$ cat config.mk
export PLATFORM = ihp-sg13g2
export DESIGN_NAME = axi_wr_dispatch_flat
export DESIGN_NICKNAME = d
export VERILOG_FILES = /design/src/rtl/axi_wr_dispatch_if.sv /design/src/rtl/axi_wr_dispatch.sv /design/src/flat_wrapper.sv
export SDC_FILE = /design/constraint.sdc
export NUM_CORES = 1
export LEC_CHECK = 0
export BUFFER_PORTS_ARGS = -buffer_cell sg13g2_buf_2
export CAP_MARGIN = 10
export CELL_PAD_IN_SITES_DETAIL_PLACEMENT = 1
export CELL_PAD_IN_SITES_GLOBAL_PLACEMENT = 1
export CORE_UTILIZATION = 36
export DETAILED_ROUTE_END_ITERATION = 7
export PLACE_DENSITY = 0.92
export REMOVE_ABC_BUFFERS = 1
export SYNTH_ARGS = -nofsm -noshare
export SYNTH_HDL_FRONTEND = slang
export SYNTH_SLANG_ARGS = --single-unit
$ cat constraint.sdc
create_clock -name clk -period 2.5 [get_ports clk]
set_input_delay 0.25 -clock clk [delete_from_list [all_inputs] [get_ports clk]]
set_output_delay 0.25 -clock clk [all_outputs]
set_load 0.01 [all_outputs]
$ cat src/rtl/axi_wr_dispatch_if.sv
// Bus bundle between a write-beat source/target environment and axi_wr_dispatch.
// The master modport is the environment side; the slave modport is the dispatcher.
interface axi_wr_dispatch_if #(
    parameter int ADDR_WIDTH = 11,
    parameter int DATA_WIDTH = 64
);
    logic                  axi_wr_vld;
    logic [ADDR_WIDTH-1:0] axi_wr_addr;
    logic [DATA_WIDTH-1:0] axi_wr_data;
    logic [DATA_WIDTH-1:0] axi_wr_strb;
    logic [1:0]            axi_wr_region;

    logic                  fifo_wr_done;
    logic                  iram_wr_done;
    logic                  wram_wr_done;
    logic                  fifo_err;

    logic                  fifo_push;
    logic [DATA_WIDTH-1:0] fifo_wdata;
    logic                  fifo_full;

    logic                  iram_we;
    logic [ADDR_WIDTH-1:0] iram_addr;
    logic [DATA_WIDTH-1:0] iram_wdata;
    logic [DATA_WIDTH-1:0] iram_wmask;

    logic                  wram_we;
    logic [ADDR_WIDTH-1:0] wram_addr;
    logic [DATA_WIDTH-1:0] wram_wdata;
    logic [DATA_WIDTH-1:0] wram_wmask;

    logic                  dispatch_busy;
    logic                  drop_err;

    modport master (
        output axi_wr_vld, axi_wr_addr, axi_wr_data, axi_wr_strb, axi_wr_region, fifo_full,
        input  fifo_wr_done, iram_wr_done, wram_wr_done, fifo_err,
        input  fifo_push, fifo_wdata,
        input  iram_we, iram_addr, iram_wdata, iram_wmask,
        input  wram_we, wram_addr, wram_wdata, wram_wmask,
        input  dispatch_busy, drop_err
    );

    modport slave (
        input  axi_wr_vld, axi_wr_addr, axi_wr_data, axi_wr_strb, axi_wr_region, fifo_full,
        output fifo_wr_done, iram_wr_done, wram_wr_done, fifo_err,
        output fifo_push, fifo_wdata,
        output iram_we, iram_addr, iram_wdata, iram_wmask,
        output wram_we, wram_addr, wram_wdata, wram_wmask,
        output dispatch_busy, drop_err
    );
endinterface

$ cat src/rtl/axi_wr_dispatch.sv
// Single-beat write dispatcher: routes a captured beat to the FIFO, IRAM or WRAM port.
// Optional FIFO-full wait timeout is enabled by defining WR_DISPATCH_TIMEOUT_EN.
module axi_wr_dispatch #(
    parameter int ADDR_WIDTH     = 11,
    parameter int DATA_WIDTH     = 64,
    parameter int TIMEOUT_CYCLES = 255
) (
    input  logic               clk,
    input  logic               rst_n,
    axi_wr_dispatch_if.slave   bus
);

    typedef enum logic [1:0] {
        IDLE      = 2'd0,
        ISSUE     = 2'd1,
        FIFO_WAIT = 2'd2,
        DONE      = 2'd3
    } state_t;

    typedef enum logic [1:0] {
        REG_FIFO    = 2'd0,
        REG_IRAM    = 2'd1,
        REG_WRAM    = 2'd2,
        REG_INVALID = 2'd3
    } region_t;

    if (TIMEOUT_CYCLES < 1 || TIMEOUT_CYCLES > 255) begin : g_bad_timeout
        $error("axi_wr_dispatch: TIMEOUT_CYCLES must be within 1..255");
    end

    state_t                state;
    region_t               hold_region;
    logic [ADDR_WIDTH-1:0] hold_addr;
    logic [DATA_WIDTH-1:0] hold_data;
    logic [DATA_WIDTH-1:0] hold_strb;
    logic                  err_flag;
    logic                  drop_err_q;

`ifdef WR_DISPATCH_TIMEOUT_EN
    localparam logic [7:0] TIMEOUT_LAST = 8'(TIMEOUT_CYCLES - 1);
    logic [7:0] wait_cnt;
`endif

    logic full_mask;
    logic push_now;

    assign full_mask = (hold_strb == {DATA_WIDTH{1'b1}});

    // NOTE: strobes are decoded from registered state, not registered themselves, so
    // the FIFO push can be qualified by fifo_full in the very cycle it is issued.
    assign push_now = ((state == ISSUE) || (state == FIFO_WAIT)) &&
                      (hold_region == REG_FIFO) && full_mask && !bus.fifo_full;

    assign bus.fifo_push     = push_now;
    assign bus.iram_we       = (state == ISSUE) && (hold_region == REG_IRAM);
    assign bus.wram_we       = (state == ISSUE) && (hold_region == REG_WRAM);

    assign bus.fifo_wr_done  = (state == DONE) &&
                               ((hold_region == REG_FIFO) || (hold_region == REG_INVALID));
    assign bus.iram_wr_done  = (state == DONE) && (hold_region == REG_IRAM);
    assign bus.wram_wr_done  = (state == DONE) && (hold_region == REG_WRAM);
    assign bus.fifo_err      = (state == DONE) && err_flag;

    assign bus.dispatch_busy = (state != IDLE);
    assign bus.drop_err      = drop_err_q;

    assign bus.fifo_wdata    = hold_data;
    assign bus.iram_addr     = hold_addr;
    assign bus.iram_wdata    = hold_data;
    assign bus.iram_wmask    = hold_strb;
    assign bus.wram_addr     = hold_addr;
    assign bus.wram_wdata    = hold_data;
    assign bus.wram_wmask    = hold_strb;

    always_ff @(posedge clk or negedge rst_n) begin
        if (!rst_n) begin
            // NOTE: holding registers are reset too, so the always-driven address and
            // data outputs read as zero while reset is asserted.
            state       <= IDLE;
            hold_region <= REG_FIFO;
            hold_addr   <= '0;
            hold_data   <= '0;
            hold_strb   <= '0;
            err_flag    <= 1'b0;
            drop_err_q  <= 1'b0;
`ifdef WR_DISPATCH_TIMEOUT_EN
            wait_cnt    <= '0;
`endif
        end else begin
            if (bus.axi_wr_vld && (state != IDLE)) begin
                drop_err_q <= 1'b1;
            end

            case (state)
                IDLE: begin
                    if (bus.axi_wr_vld) begin
                        hold_region <= region_t'(bus.axi_wr_region);
                        hold_addr   <= bus.axi_wr_addr;
                        hold_data   <= bus.axi_wr_data;
                        hold_strb   <= bus.axi_wr_strb;
                        err_flag    <= 1'b0;
                        state       <= ISSUE;
                    end
                end

                ISSUE: begin
                    case (hold_region)
                        REG_IRAM, REG_WRAM: begin
                            state <= DONE;
                        end
                        REG_FIFO: begin
                            // A partial mask cannot be expressed as a FIFO push.
                            if (!full_mask) begin
                                err_flag <= 1'b1;
                                state    <= DONE;
                            end else if (!bus.fifo_full) begin
                                state <= DONE;
                            end else begin
`ifdef WR_DISPATCH_TIMEOUT_EN
                                wait_cnt <= '0;
`endif
                                state    <= FIFO_WAIT;
                            end
                        end
                        default: begin
                            err_flag <= 1'b1;
                            state    <= DONE;
                        end
                    endcase
                end

                FIFO_WAIT: begin
                    if (!bus.fifo_full) begin
                        state <= DONE;
`ifdef WR_DISPATCH_TIMEOUT_EN
                    end else if (wait_cnt == TIMEOUT_LAST) begin
                        err_flag <= 1'b1;
                        state    <= DONE;
                    end else begin
                        wait_cnt <= wait_cnt + 8'd1;
`endif
                    end
                end

                DONE: begin
                    state <= IDLE;
                end

                default: begin
                    state <= IDLE;
                end
            endcase
        end
    end

endmodule

$ cat src/flat_wrapper.sv
// flat-port wrapper written by rule: the top's interface ports become plain ports
module axi_wr_dispatch_flat 
#(
    parameter int ADDR_WIDTH     = 11,
    parameter int DATA_WIDTH     = 64,
    parameter int TIMEOUT_CYCLES = 255
)
  (clk, rst_n, bus_axi_wr_vld, bus_axi_wr_addr, bus_axi_wr_data, bus_axi_wr_strb, bus_axi_wr_region, bus_fifo_full, bus_fifo_wr_done, bus_iram_wr_done, bus_wram_wr_done, bus_fifo_err, bus_fifo_push, bus_fifo_wdata, bus_iram_we, bus_iram_addr, bus_iram_wdata, bus_iram_wmask, bus_wram_we, bus_wram_addr, bus_wram_wdata, bus_wram_wmask, bus_dispatch_busy, bus_drop_err);
  axi_wr_dispatch_if #(.ADDR_WIDTH(ADDR_WIDTH), .DATA_WIDTH(DATA_WIDTH)) bus_i ();
  input  logic clk;
  input  logic rst_n;
  input wire logic [$bits(bus_i.axi_wr_vld)-1:0] bus_axi_wr_vld;
  input wire logic [$bits(bus_i.axi_wr_addr)-1:0] bus_axi_wr_addr;
  input wire logic [$bits(bus_i.axi_wr_data)-1:0] bus_axi_wr_data;
  input wire logic [$bits(bus_i.axi_wr_strb)-1:0] bus_axi_wr_strb;
  input wire logic [$bits(bus_i.axi_wr_region)-1:0] bus_axi_wr_region;
  input wire logic [$bits(bus_i.fifo_full)-1:0] bus_fifo_full;
  output wire logic [$bits(bus_i.fifo_wr_done)-1:0] bus_fifo_wr_done;
  output wire logic [$bits(bus_i.iram_wr_done)-1:0] bus_iram_wr_done;
  output wire logic [$bits(bus_i.wram_wr_done)-1:0] bus_wram_wr_done;
  output wire logic [$bits(bus_i.fifo_err)-1:0] bus_fifo_err;
  output wire logic [$bits(bus_i.fifo_push)-1:0] bus_fifo_push;
  output wire logic [$bits(bus_i.fifo_wdata)-1:0] bus_fifo_wdata;
  output wire logic [$bits(bus_i.iram_we)-1:0] bus_iram_we;
  output wire logic [$bits(bus_i.iram_addr)-1:0] bus_iram_addr;
  output wire logic [$bits(bus_i.iram_wdata)-1:0] bus_iram_wdata;
  output wire logic [$bits(bus_i.iram_wmask)-1:0] bus_iram_wmask;
  output wire logic [$bits(bus_i.wram_we)-1:0] bus_wram_we;
  output wire logic [$bits(bus_i.wram_addr)-1:0] bus_wram_addr;
  output wire logic [$bits(bus_i.wram_wdata)-1:0] bus_wram_wdata;
  output wire logic [$bits(bus_i.wram_wmask)-1:0] bus_wram_wmask;
  output wire logic [$bits(bus_i.dispatch_busy)-1:0] bus_dispatch_busy;
  output wire logic [$bits(bus_i.drop_err)-1:0] bus_drop_err;
  assign bus_i.axi_wr_vld = bus_axi_wr_vld;
  assign bus_i.axi_wr_addr = bus_axi_wr_addr;
  assign bus_i.axi_wr_data = bus_axi_wr_data;
  assign bus_i.axi_wr_strb = bus_axi_wr_strb;
  assign bus_i.axi_wr_region = bus_axi_wr_region;
  assign bus_i.fifo_full = bus_fifo_full;
  assign bus_fifo_wr_done = bus_i.fifo_wr_done;
  assign bus_iram_wr_done = bus_i.iram_wr_done;
  assign bus_wram_wr_done = bus_i.wram_wr_done;
  assign bus_fifo_err = bus_i.fifo_err;
  assign bus_fifo_push = bus_i.fifo_push;
  assign bus_fifo_wdata = bus_i.fifo_wdata;
  assign bus_iram_we = bus_i.iram_we;
  assign bus_iram_addr = bus_i.iram_addr;
  assign bus_iram_wdata = bus_i.iram_wdata;
  assign bus_iram_wmask = bus_i.iram_wmask;
  assign bus_wram_we = bus_i.wram_we;
  assign bus_wram_addr = bus_i.wram_addr;
  assign bus_wram_wdata = bus_i.wram_wdata;
  assign bus_wram_wmask = bus_i.wram_wmask;
  assign bus_dispatch_busy = bus_i.dispatch_busy;
  assign bus_drop_err = bus_i.drop_err;
  axi_wr_dispatch #(.ADDR_WIDTH(ADDR_WIDTH), .DATA_WIDTH(DATA_WIDTH), .TIMEOUT_CYCLES(TIMEOUT_CYCLES)) u_core (.clk(clk), .rst_n(rst_n), .bus(bus_i));
endmodule
==> results of run 1 <==
[kinds of logic (layout without fill, tap and decap cells)]
logic type             count (synthesis)  count (layout)
AO/OA/AOI/OAI                          5               5
XOR/XNOR                               1               1
buffers and inverters                221             610
flip-flops                           145             145
multiplexers                         141             141
AND/OR/NAND/NOR                       41              41
[cells in the final DEF, fill, tap and decap left out, drive strengths merged]
cell      n
a21o      1
nand2     5
mux2    141
and4      1
nand3     1
or2       2
nor4      4
nand3b    1
xor2      1
and3      2
nor3      1
inv      17
and2      1
o21ai     3
a21oi     1
nor2      5
nand4    15
buf     593
nand2b    3
dfrbpq  145
[stage by stage]
stage	cell area (sq um)	hold WS (ps)	total power, mW
floorplan	10150	261.2	7.289
global placement	15020	273.1	9.514
detailed placement	15020	292.1	9.687
CTS	16610	47.65	12.52
global route	16610	37.26	12.96
finish	16610	73.83	12.43
[state kept, by name, indices dropped and copies added, names as in the netlist]
| register | flops |
|---|---|
| u_core.bus.iram_addr | 11 |
| u_core.state | 2 |
| u_core.err_flag | 1 |
| u_core.bus.iram_wmask | 64 |
| u_core.bus.fifo_wdata | 64 |
| u_core.bus.drop_err | 1 |
| u_core.hold_region | 2 |
[power by group through the flow]
| stage | Combinational [mW] | Clock (mW) | Sequential (mW) |
|---|---|---|---|
| after floorplan | 1.34 | 0 | 5.95 |
| after global placement | 4.01 | 0 | 5.50 |
| after detailed placement | 4.12 | 0 | 5.57 |
| after CTS | 4.16 | 2.79 | 5.57 |
| after global routing | 4.36 | 2.89 | 5.71 |
| final | 4.11 | 2.76 | 5.55 |
[worst register-to-register path: cells and delay by family, from the launching register on]
family / cells / stage delay [ps]
buffers and inverters: 3 / 580
DFF: 1 / 250
muxes: 1 / 220
and+or+nand+nor: 2 / 370
[layout make-up]
cell class	instances	area, sq um
Fill cell	2140	16580
Sequential cell	145	7103
Timing Repair Buffer	544	4868
Multi-Input combinational cell	188	3037
Clock buffer	49	1504
Clock inverter	15	81.65
Inverter	2	10.89
[cells in the mapped netlist (all sizes together)]
master | number | area share, %
nand3 | 1 | 0.075
nand2 | 5 | 0.30
mux2 | 141 | 21
a21o | 1 | 0.10
nor4 | 4 | 0.45
nor2 | 5 | 0.30
buf | 219 | 16
nand2b | 3 | 0.22
nand4 | 15 | 1.3
xor2 | 1 | 0.12
and4 | 1 | 0.12
o21ai | 3 | 0.22
inv | 2 | 0.090
nor3 | 1 | 0.075
dfrbpq | 145 | 59
and3 | 2 | 0.21
a21oi | 1 | 0.075
or2 | 2 | 0.15
and2 | 1 | 0.075
nand3b | 1 | 0.10
[metal layers]
| metal | wire (um) | track usage, % |
|---|---|---|
| Metal2 | 21680 | 27.08 |
| Metal3 | 15010 | 14.36 |
| Metal4 | 377 | 0.1014 |
| Metal5 | 0 | 0 |
[how the worst max path moves through the flow]
stage | startpoint | slack, ps | end | cells after the start
after floorplan | u_core.state[0]$_DFFE_PN0P_ | -510 | u_core.bus.fifo_wdata[0]$_DFFE_PN0P_ | 3
after global placement | u_core.bus.iram_wmask[22]$_DFFE_PN0P_ | 970 | bus_fifo_push | 6
after detailed placement | u_core.state[0]$_DFFE_PN0P_ | 930 | u_core.bus.iram_wmask[16]$_DFFE_PN0P_ | 6
after CTS | u_core.bus.iram_wmask[59]$_DFFE_PN0P_ | 510 | bus_fifo_push | 6
after global routing | u_core.bus.iram_wmask[7]$_DFFE_PN0P_ | 380 | bus_fifo_push | 6
final | u_core.bus.iram_wmask[53]$_DFFE_PN0P_ | 610 | bus_fifo_push | 6
==> impl_metrics.ini, run 1 <==
[status]
status = finished with violations
failed_checks = max-fanout violations

[worst_hold_path]
hold_start = bus_axi_wr_data[35]
hold-path-cell-count = 2
min_to = u_core.bus.fifo_wdata[35]$_DFFE_PN0P_
hold_class = in2reg

[setup_path]
critical-path-slowest-cell = nor4_1
crit_arrival_ps = 1640
rr_worst_depth = 6
crit_chain = nand4_1 > nor4_1 > nand3_1 > nor4_2 > and3_1 > buf_2
reg2reg_slack_ps = 960
cp-start-kind = flip-flop
timing.rr.start = u_core.state[0]$_DFFE_PN0P_
worst-path-buf-inv = 1
critPathTopFamily = simple AND/OR/NAND/NOR gates
rr_endpoint = u_core.bus.iram_wmask[46]$_DFFE_PN0P_
crit_required_ps = 2250
worstSetupPathType = reg2out
crit_fanout = 4
cp-end-kind = primary output
cpPeakStageDelay_ps = 280

[sta]
setup_viol = 0
tns_ps = 0
setup_slack_ps = 607.9
tightest_slew_ps = 263.0
slew_headroom_pct = 89.51
hold_viol = 0
fmax_mhz = 528.5
fin_crit_sh_pct = 75.69
fin_crit_ps = 1892
rsz0062_at_grt = false
finalMaxSlewViolations = 0
drv_fanout = 1
skew_ps = 6.173

[cells_and_area]
finalNonFillerCells = 943
num_antenna_cells = 0
fin_nets = 1075
drive_above_1_share_pct = 58.22
syn_to_final_growth_pct = 36.84
utilization_pct = 50.04

[die]
die_area_sq_mm = 0.04778
fp.coreArea_sq_mm = 0.03318
initial_utilization_pct = 36.57
fp.dieH_um = 218.6
rows = 48
pin_count = 496
die_w_um = 218.6
num_tap_cells = 0

[placed_design]
placedCellCount = 879
portBuffers = 495
post-place-ws_ps = 927.7
hpwl_um = 29760
gp_congestion = 0.6151

[logic_synthesis]
synth-simple-area-share_pct = 3.424
synth_compound_area_share_pct = 0.4037
ys_seq_elements = 145
yosys_warnings = 1
ys_types = 23
ys_seq_area_share_pct = 58.54
synth_xor_area_share_pct = 0.1196
synthMuxAreaShare_pct = 21.08
netlist_area_sq_mm = 0.01213
synth_cells = 554
synth_comb_area_leader = multiplexers
synth.avg_cell_area_sq_um = 21.90

[grt]
antenna_found_initial = 0
grt_max_degree = 17
grt_pass1_wl_um = 52320
grt_pass1_vias = 5685
overflow = 0
grt_util_all_layers_pct = 10.03

[power]
leakage_nw = 1100
internal_power_mw = 8.868
swShare_pct = 28.63
p_switching_mw = 3.558
vdd_ir_drop_max_mv = 7.328
clkPwrFrac_pct = 22.2
p_seq_share_pct = 44.7
pwr-share-comb_pct = 33.1
p_per_area_mw_per_mm2 = 748.4

[clock_network]
cts_buffers = 49
ctsResizeCount = 0
cts_tree = built
clockBufferDepth = 3
clock-sinks = 145
cts_hold_buf = 0
clk_pin_slew_ps = 30
cts_setup_buffers = 0
clock_tree.root_cell = buf_8
htreeDepth = 5
clock_latency_ps = 370

[drt]
routedWlPerCell_um = 39.31
vias = 5094
drtIter0Drc = 193
wirelength_um = 37070
drtAntennaViolNets = 0
vias_per_cell = 5.402
drc = 0
first_pass_iters = 4

[run]
max_cap_violations = 0
Note: power is estimated with default switching activity, not from simulation.
==> run 2: changes to the inputs <==
- ABC_AREA: unset -> 1
- CORE_UTILIZATION: 36 -> 30
- PLACE_DENSITY: 0.92 -> 0.82
- clock period: 2.5 -> 1.6 ns (I/O delays scaled with it)
==> run 2 against run 1 <==
- the flow still finishes with violations (max-fanout violations)
- power is 62% higher
- combinational power is 70% higher
- routed wire length rose by 19%
- clock power rose by 58%
- die area rose by 20%
- non-clock buffer count rose by 146
- first-iteration DRC count grew 100%
- synthesized cell count rose by 14%
==> impl_metrics.ini, run 2 <==
[logic_synthesis]
synth_cells = 634
synth_commonest_cells = buf_1, dfrbpq_1, mux2_1, nand2_1, nor2_1
synth_top_area_share_pct = 56.73
yosys-top-cells-area = dfrbpq_1, mux2_1, buf_1
ys_seq_area_share_pct = 56.73
ys_seq_elements = 145
synth.avg_cell_area_sq_um = 19.75
yosys_warnings = 1
synth.most_common_cell = buf_1
ys_types = 21
netlist_area_sq_mm = 0.01252
yosysTopAreaCell = dfrbpq_1
synth_ff_type = dfrbpq_1

[cells_and_area]
layout_common_cells = buf_2, dlygate4sd3_1, dfrbpq_1
fin_nets = 1301
utilization_pct = 47.60
fin_area_sq_mm = 0.01945
drive_above_1_share_pct = 48.16
finalNonFillerCells = 1169
num_antenna_cells = 0
layout_commonest_cell = buf_2
fillers = 2658
syn_to_final_growth_pct = 55.37

[setup_path]
crit_fanout = 4
cp-start-kind = flip-flop
crit_arrival_ps = 1290
crit_required_ps = 1440
timing.rr.start = u_core.state[1]$_DFFE_PN0P_
worstSetupPathType = reg2out
cp-end-kind = primary output
critPathLaunch = u_core.bus.iram_wmask[8]$_DFFE_PN0P_
reg2reg_slack_ps = 360

[power]
internal_power_mw = 14.07
swShare_pct = 30.02
vdd_ir_drop_max_mv = 16.63
p_switching_mw = 6.036
p_per_area_mw_per_mm2 = 1034
p_seq_share_pct = 43.6
leakage_nw = 1421
clkPwrFrac_pct = 21.6
pwr-share-comb_pct = 34.8
power_mw = 20.11

[clock_network]
cts_buffers = 49
clock_latency_ps = 370
cts_tree = built
clock-sinks = 145
clock_tree.root_cell = buf_8
htreeDepth = 5
clockBufferDepth = 3
clk_pin_slew_ps = 30

[drt]
routedWlPerCell_um = 37.81
drtIter0Drc = 393
drc = 0
wirelength_um = 44200
vias = 6136
vias_per_cell = 5.249
drtAntennaViolNets = 0
wl_metal3_um = 18990
first_pass_iters = 4
route.layer.metal2.wl_um = 24840
wl_metal4_um = 366

[die]
initial_utilization_pct = 30.64
pin_count = 496
rows = 53
fp.coreArea_sq_mm = 0.04087
num_tap_cells = 0
die_area_sq_mm = 0.05726
fp.dieH_um = 239.3
die_w_um = 239.3

[run]
max_cap_violations = 0

[sta]
setup_slack_ps = 145.7
fin_crit_ps = 1454
setup_viol = 0
drv_fanout = 1
hold_viol = 0
rsz0062_at_grt = false
slew_headroom_pct = 89.73
skew_ps = 17.05
fin_crit_sh_pct = 90.90
fmax_mhz = 687.6
tightest_slew_ps = 257.4
whs_ps = 66.80
finalMaxSlewViolations = 0
tns_ps = 0

[grt]
antenna_found_initial = 0
grt_pass1_wl_um = 63070
overflow = 0
grt_pass1_vias = 6870
grt_max_degree = 17
grt_util_all_layers_pct = 9.967

[worst_hold_path]
hold_class = in2async

[placed_design]
placedCellCount = 961
gp_congestion = 0.6374
post-place-ws_ps = 356.9
placed_area_sq_mm = 0.01548
portBuffers = 495
hpwl_um = 30890

[status]
status = finished with violations
failed_checks = max-fanout violations
[run 2: cell types whose count changed in the layout (fill, tap and decap cells not counted), sizes merged, moves of 4 or more]
cell	delta
dlygate4sd3	+143
nand4	-15
nor3	+6
inv	+10
nor2	+29
nor4	-4
nand2	+59
[run 2: final cells by class]
class / count / area, sq um / share of cell area [%]
multi-input combinational: 258 / 3475 / 17.86
sequential: 145 / 7109 / 36.54
clock inverter: 15 / 81.65 / 0.4197
inverter: 12 / 67.13 / 0.3451
timing repair buffer: 690 / 7218 / 37.10
clock buffer: 49 / 1504 / 7.732
[run 2: logic make-up (layout without fill, tap and decap cells)]
logic type      after synthesis  count (layout)  share of synthesized area (%)
compound gates                5               5                         0.3912
buf+inv                     231             766                          15.78
flops                       145             145                          56.73
simple gates                114             114                          6.956
mux                         139             139                          20.14
[run 2: worst paths after layout]
kind	endpoint	cells after the start
worst min-delay path	u_core.bus.fifo_wdata[54]$_DFFE_PN0P_	1
worst max-delay path	bus_fifo_push	7
worst max register to register	u_core.bus.fifo_wdata[41]$_DFFE_PN0P_	5
min in group clk	u_core.bus.drop_err$_DFFE_PN0P_	1
max in group asynchronous	u_core.bus.fifo_wdata[7]$_DFFE_PN0P_	3
worst min register to register	u_core.bus.drop_err$_DFFE_PN0P_	1
[run 2: repair_timing]
action | 4_1_cts | 5_1_grt
gates resized for setup | 0 | 10
hold buffers | 142 | 1
endpoints found under the setup margin | 1 | 1
pin swaps | 1 | 1
endpoints found under the hold margin | 142 | 1
setup buffers | 1 | 0
[run 2: layer usage]
layer / track usage (%) / up-vias / share of wire [%]
Metal5: 0 / - / 0
Metal2: 25.71 / 3035 / 56
Metal4: 0.03810 / 0 / 0.83
Metal1: - / 3049 / -
Metal3: 15.24 / 52 / 43
[run 2: worst max-delay path, cell delays in order, from the launching register on]
cell	delay, ps
dfrbpq_1	210
nand2_1	80
nor2_2	100
nand2_1	90
nor2_2	90
nand3_1	140
nor3_2	90
buf_2	120
[run 2: power groups by stage]
stage	clock [mW]	combinational [mW]	sequential [mW]
after floorplan	0	2.01	9.29
after CTS	4.38	6.80	8.67
final	4.35	7.00	8.76
after global routing	4.60	7.43	8.98
after global placement	0	6.47	8.61
after detailed placement	0	6.57	8.69
==> run 3: changes to the inputs <==
- CELL_PAD_IN_SITES_DETAIL_PLACEMENT: 1 -> 0
- CELL_PAD_IN_SITES_GLOBAL_PLACEMENT: 1 -> 2
- CORE_UTILIZATION: 30 -> 24
- PLACE_DENSITY: 0.82 -> 0.81
- SETUP_SLACK_MARGIN: unset -> 0.5
==> run 3 against run 2 <==
- the flow still finishes with violations (max-fanout violations)
- power is 1.1% higher
- count of clock-buffer cells in the layout did not move
- design area grew 3.8%
- sequential cell count unchanged
- maximum frequency grew 4.6%
- clock skew is 12 ps lower
- non-clock buffer count grew 48
- utilization is 8.5 points lower
- largest power group unchanged
==> impl_metrics.ini, run 3 (synthesized netlist as in run 2, its figures left out) <==
[drt]
drtAntennaViolNets = 0
drtIter0Drc = 194
routedWlPerCell_um = 31.87
first_pass_iters = 4
wirelength_um = 38790
vias_per_cell = 4.855
drc = 0
vias = 5909

[sta]
fin_crit_sh_pct = 86.87
fmax_mhz = 719.5
skew_ps = 4.819
whs_ps = 22.47
setup_viol = 0
rsz0062_at_grt = true
tightest_slew_ps = 236.5
setup_slack_ps = 210.1
drv_fanout = 1
hold_viol = 0
fin_crit_ps = 1390
finalMaxSlewViolations = 0
slew_headroom_pct = 90.57

[power]
power_mw = 20.33
vdd_ir_drop_max_mv = 10.94
p_per_area_mw_per_mm2 = 1006
leakage_nw = 2165

[cells_and_area]
utilization_pct = 39.06
syn_to_final_growth_pct = 61.30
layout_common_cells = buf_2, dlygate4sd3_1, mux2_1
drive_above_1_share_pct = 55.96
num_antenna_cells = 0
fillers = 3151
fin_nets = 1349
layout_commonest_cell = buf_2
finalNonFillerCells = 1217

[clock_network]
clock_latency_ps = 360
cts_buffers = 49
cts_tree = built
clockBufferDepth = 3
htreeDepth = 5
clk_pin_slew_ps = 30
clock-sinks = 145
clock_tree.root_cell = buf_8

[setup_path]
crit_fanout = 3
critical-path-slowest-cell = dfrbpq_2
cpPeakStageDelay_ps = 190
crit_required_ps = 1840
cp-start-kind = flip-flop
cp-end-kind = flip-flop
critPathTopFamily = buffers and inverters
crit_top_cell = buf_1
crit_arrival_ps = 1630
crit_chain = inv_2 > nand2_1 > nor2_2 > nand2_2 > nor2_2 > nand3_1 > buf_1 > buf_1 > buf_1 > buf_1 > buf_1 > buf_1 > buf_1 > buf_2 > nor3_2 > nor2b_1
worst-path-buf-inv = 9
worstSetupPathType = reg2reg

[placed_design]
placedCellCount = 967
portBuffers = 495
gp_congestion = 0.6297
hpwl_um = 30140
post-place-ws_ps = 318.0

[die]
initial_utilization_pct = 24.21
num_tap_cells = 0
die_w_um = 263.4
pin_count = 496
die_area_sq_mm = 0.06938
rows = 60
fp.coreArea_sq_mm = 0.05171
fp.dieH_um = 263.4

[grt]
antenna_found_initial = 0
grt_util_all_layers_pct = 7.030
grt_pass1_vias = 6824
grt_max_degree = 17
overflow = 0
grt_pass1_wl_um = 54790

[status]
status = finished with violations
failed_checks = max-fanout violations

[worst_hold_path]
hold_class = in2reg

[run]
max_cap_violations = 0
[run 3: cell count changes in the layout (fill, tap and decap cells not counted), moves of 5 or more]
cell | before | now
buf_1 | 47 | 73
buf_2 | 499 | 508
buf_4 | 1 | 10
buf_8 | 33 | 38
dfrbpq_1 | 142 | 87
dfrbpq_2 | 3 | 58
nand2_1 | 62 | 35
nand2_2 | 2 | 29
nor2_1 | 30 | 20
nor2_2 | 4 | 14
[run 3: area by class of cell]
type                            count  area [sq um]  share of cell area [%]
Clock inverter                     15         81.65                  0.4043
Multi-Input combinational cell    258          3609                   17.87
Sequential cell                   145          7209                   35.69
Clock buffer                       49          1504                   7.448
Timing Repair Buffer              738          7720                   38.23
Inverter                           12         72.58                  0.3594
[run 3: repair_timing]
action	in CTS	in global routing
endpoints found under the setup margin	100	108
resized for setup	99	35
gates cloned	0	0
hold buffers	142	0
pin swaps	13	4
endpoints found under the hold margin	142	0
setup buffers	37	7
[run 3: report_power, final]
part / switching [mW] / internal [mW]
logic: 3.37 / 3.94
clock network: 1.34 / 2.99
registers: 1.15 / 7.54
[run 3: path summary, 6_finish.rpt]
check | startpoint | endpoint | slack (ps) | cells after the start
setup / recovery | u_core.hold_region[1]$_DFFE_PN0P_ | u_core.state[0]$_DFFE_PN0P_ | 210 | 16
setup reg to reg | u_core.hold_region[1]$_DFFE_PN0P_ | u_core.state[0]$_DFFE_PN0P_ | 210 | 16
hold reg to reg | u_core.bus.drop_err$_DFFE_PN0P_ | u_core.bus.drop_err$_DFFE_PN0P_ | 290 | 1
hold / removal | bus_fifo_full | u_core.state[0]$_DFFE_PN0P_ | 20 | 3
min in group asynchronous | rst_n | u_core.bus.fifo_wdata[14]$_DFFE_PN0P_ | 200 | 2
max in group asynchronous | rst_n | u_core.bus.iram_wmask[41]$_DFFE_PN0P_ | 1040 | 3
[run 3: stage by stage]
step	area (sq um)	setup TNS, ps
finish	20200	0
global route	20200	0
CTS	20000	0
detailed placement	15550	0
global placement	15550	0
floorplan	10610	-100180
[run 3: worst register-to-register path, stage by stage (launching register included)]
cell and delay [ps]:
dfrbpq_2 190, inv_2 50, nand2_1 70, nor2_2 70, nand2_2 70, nor2_2 70, nand3_1 110, buf_1 90
buf_1 60, buf_1 60, buf_1 60, buf_1 60, buf_1 60, buf_1 60, buf_2 70, nor3_2 70
nor2b_1 50
[run 3: routing by layer]
metal   GRT usage (%)  vias up  routed length (um)
Metal2          16.11     2759               20180
Metal4              0        0                  28
Metal3          12.32       10               18580
Metal5              0        -                   0
Metal1              -     3140                   -
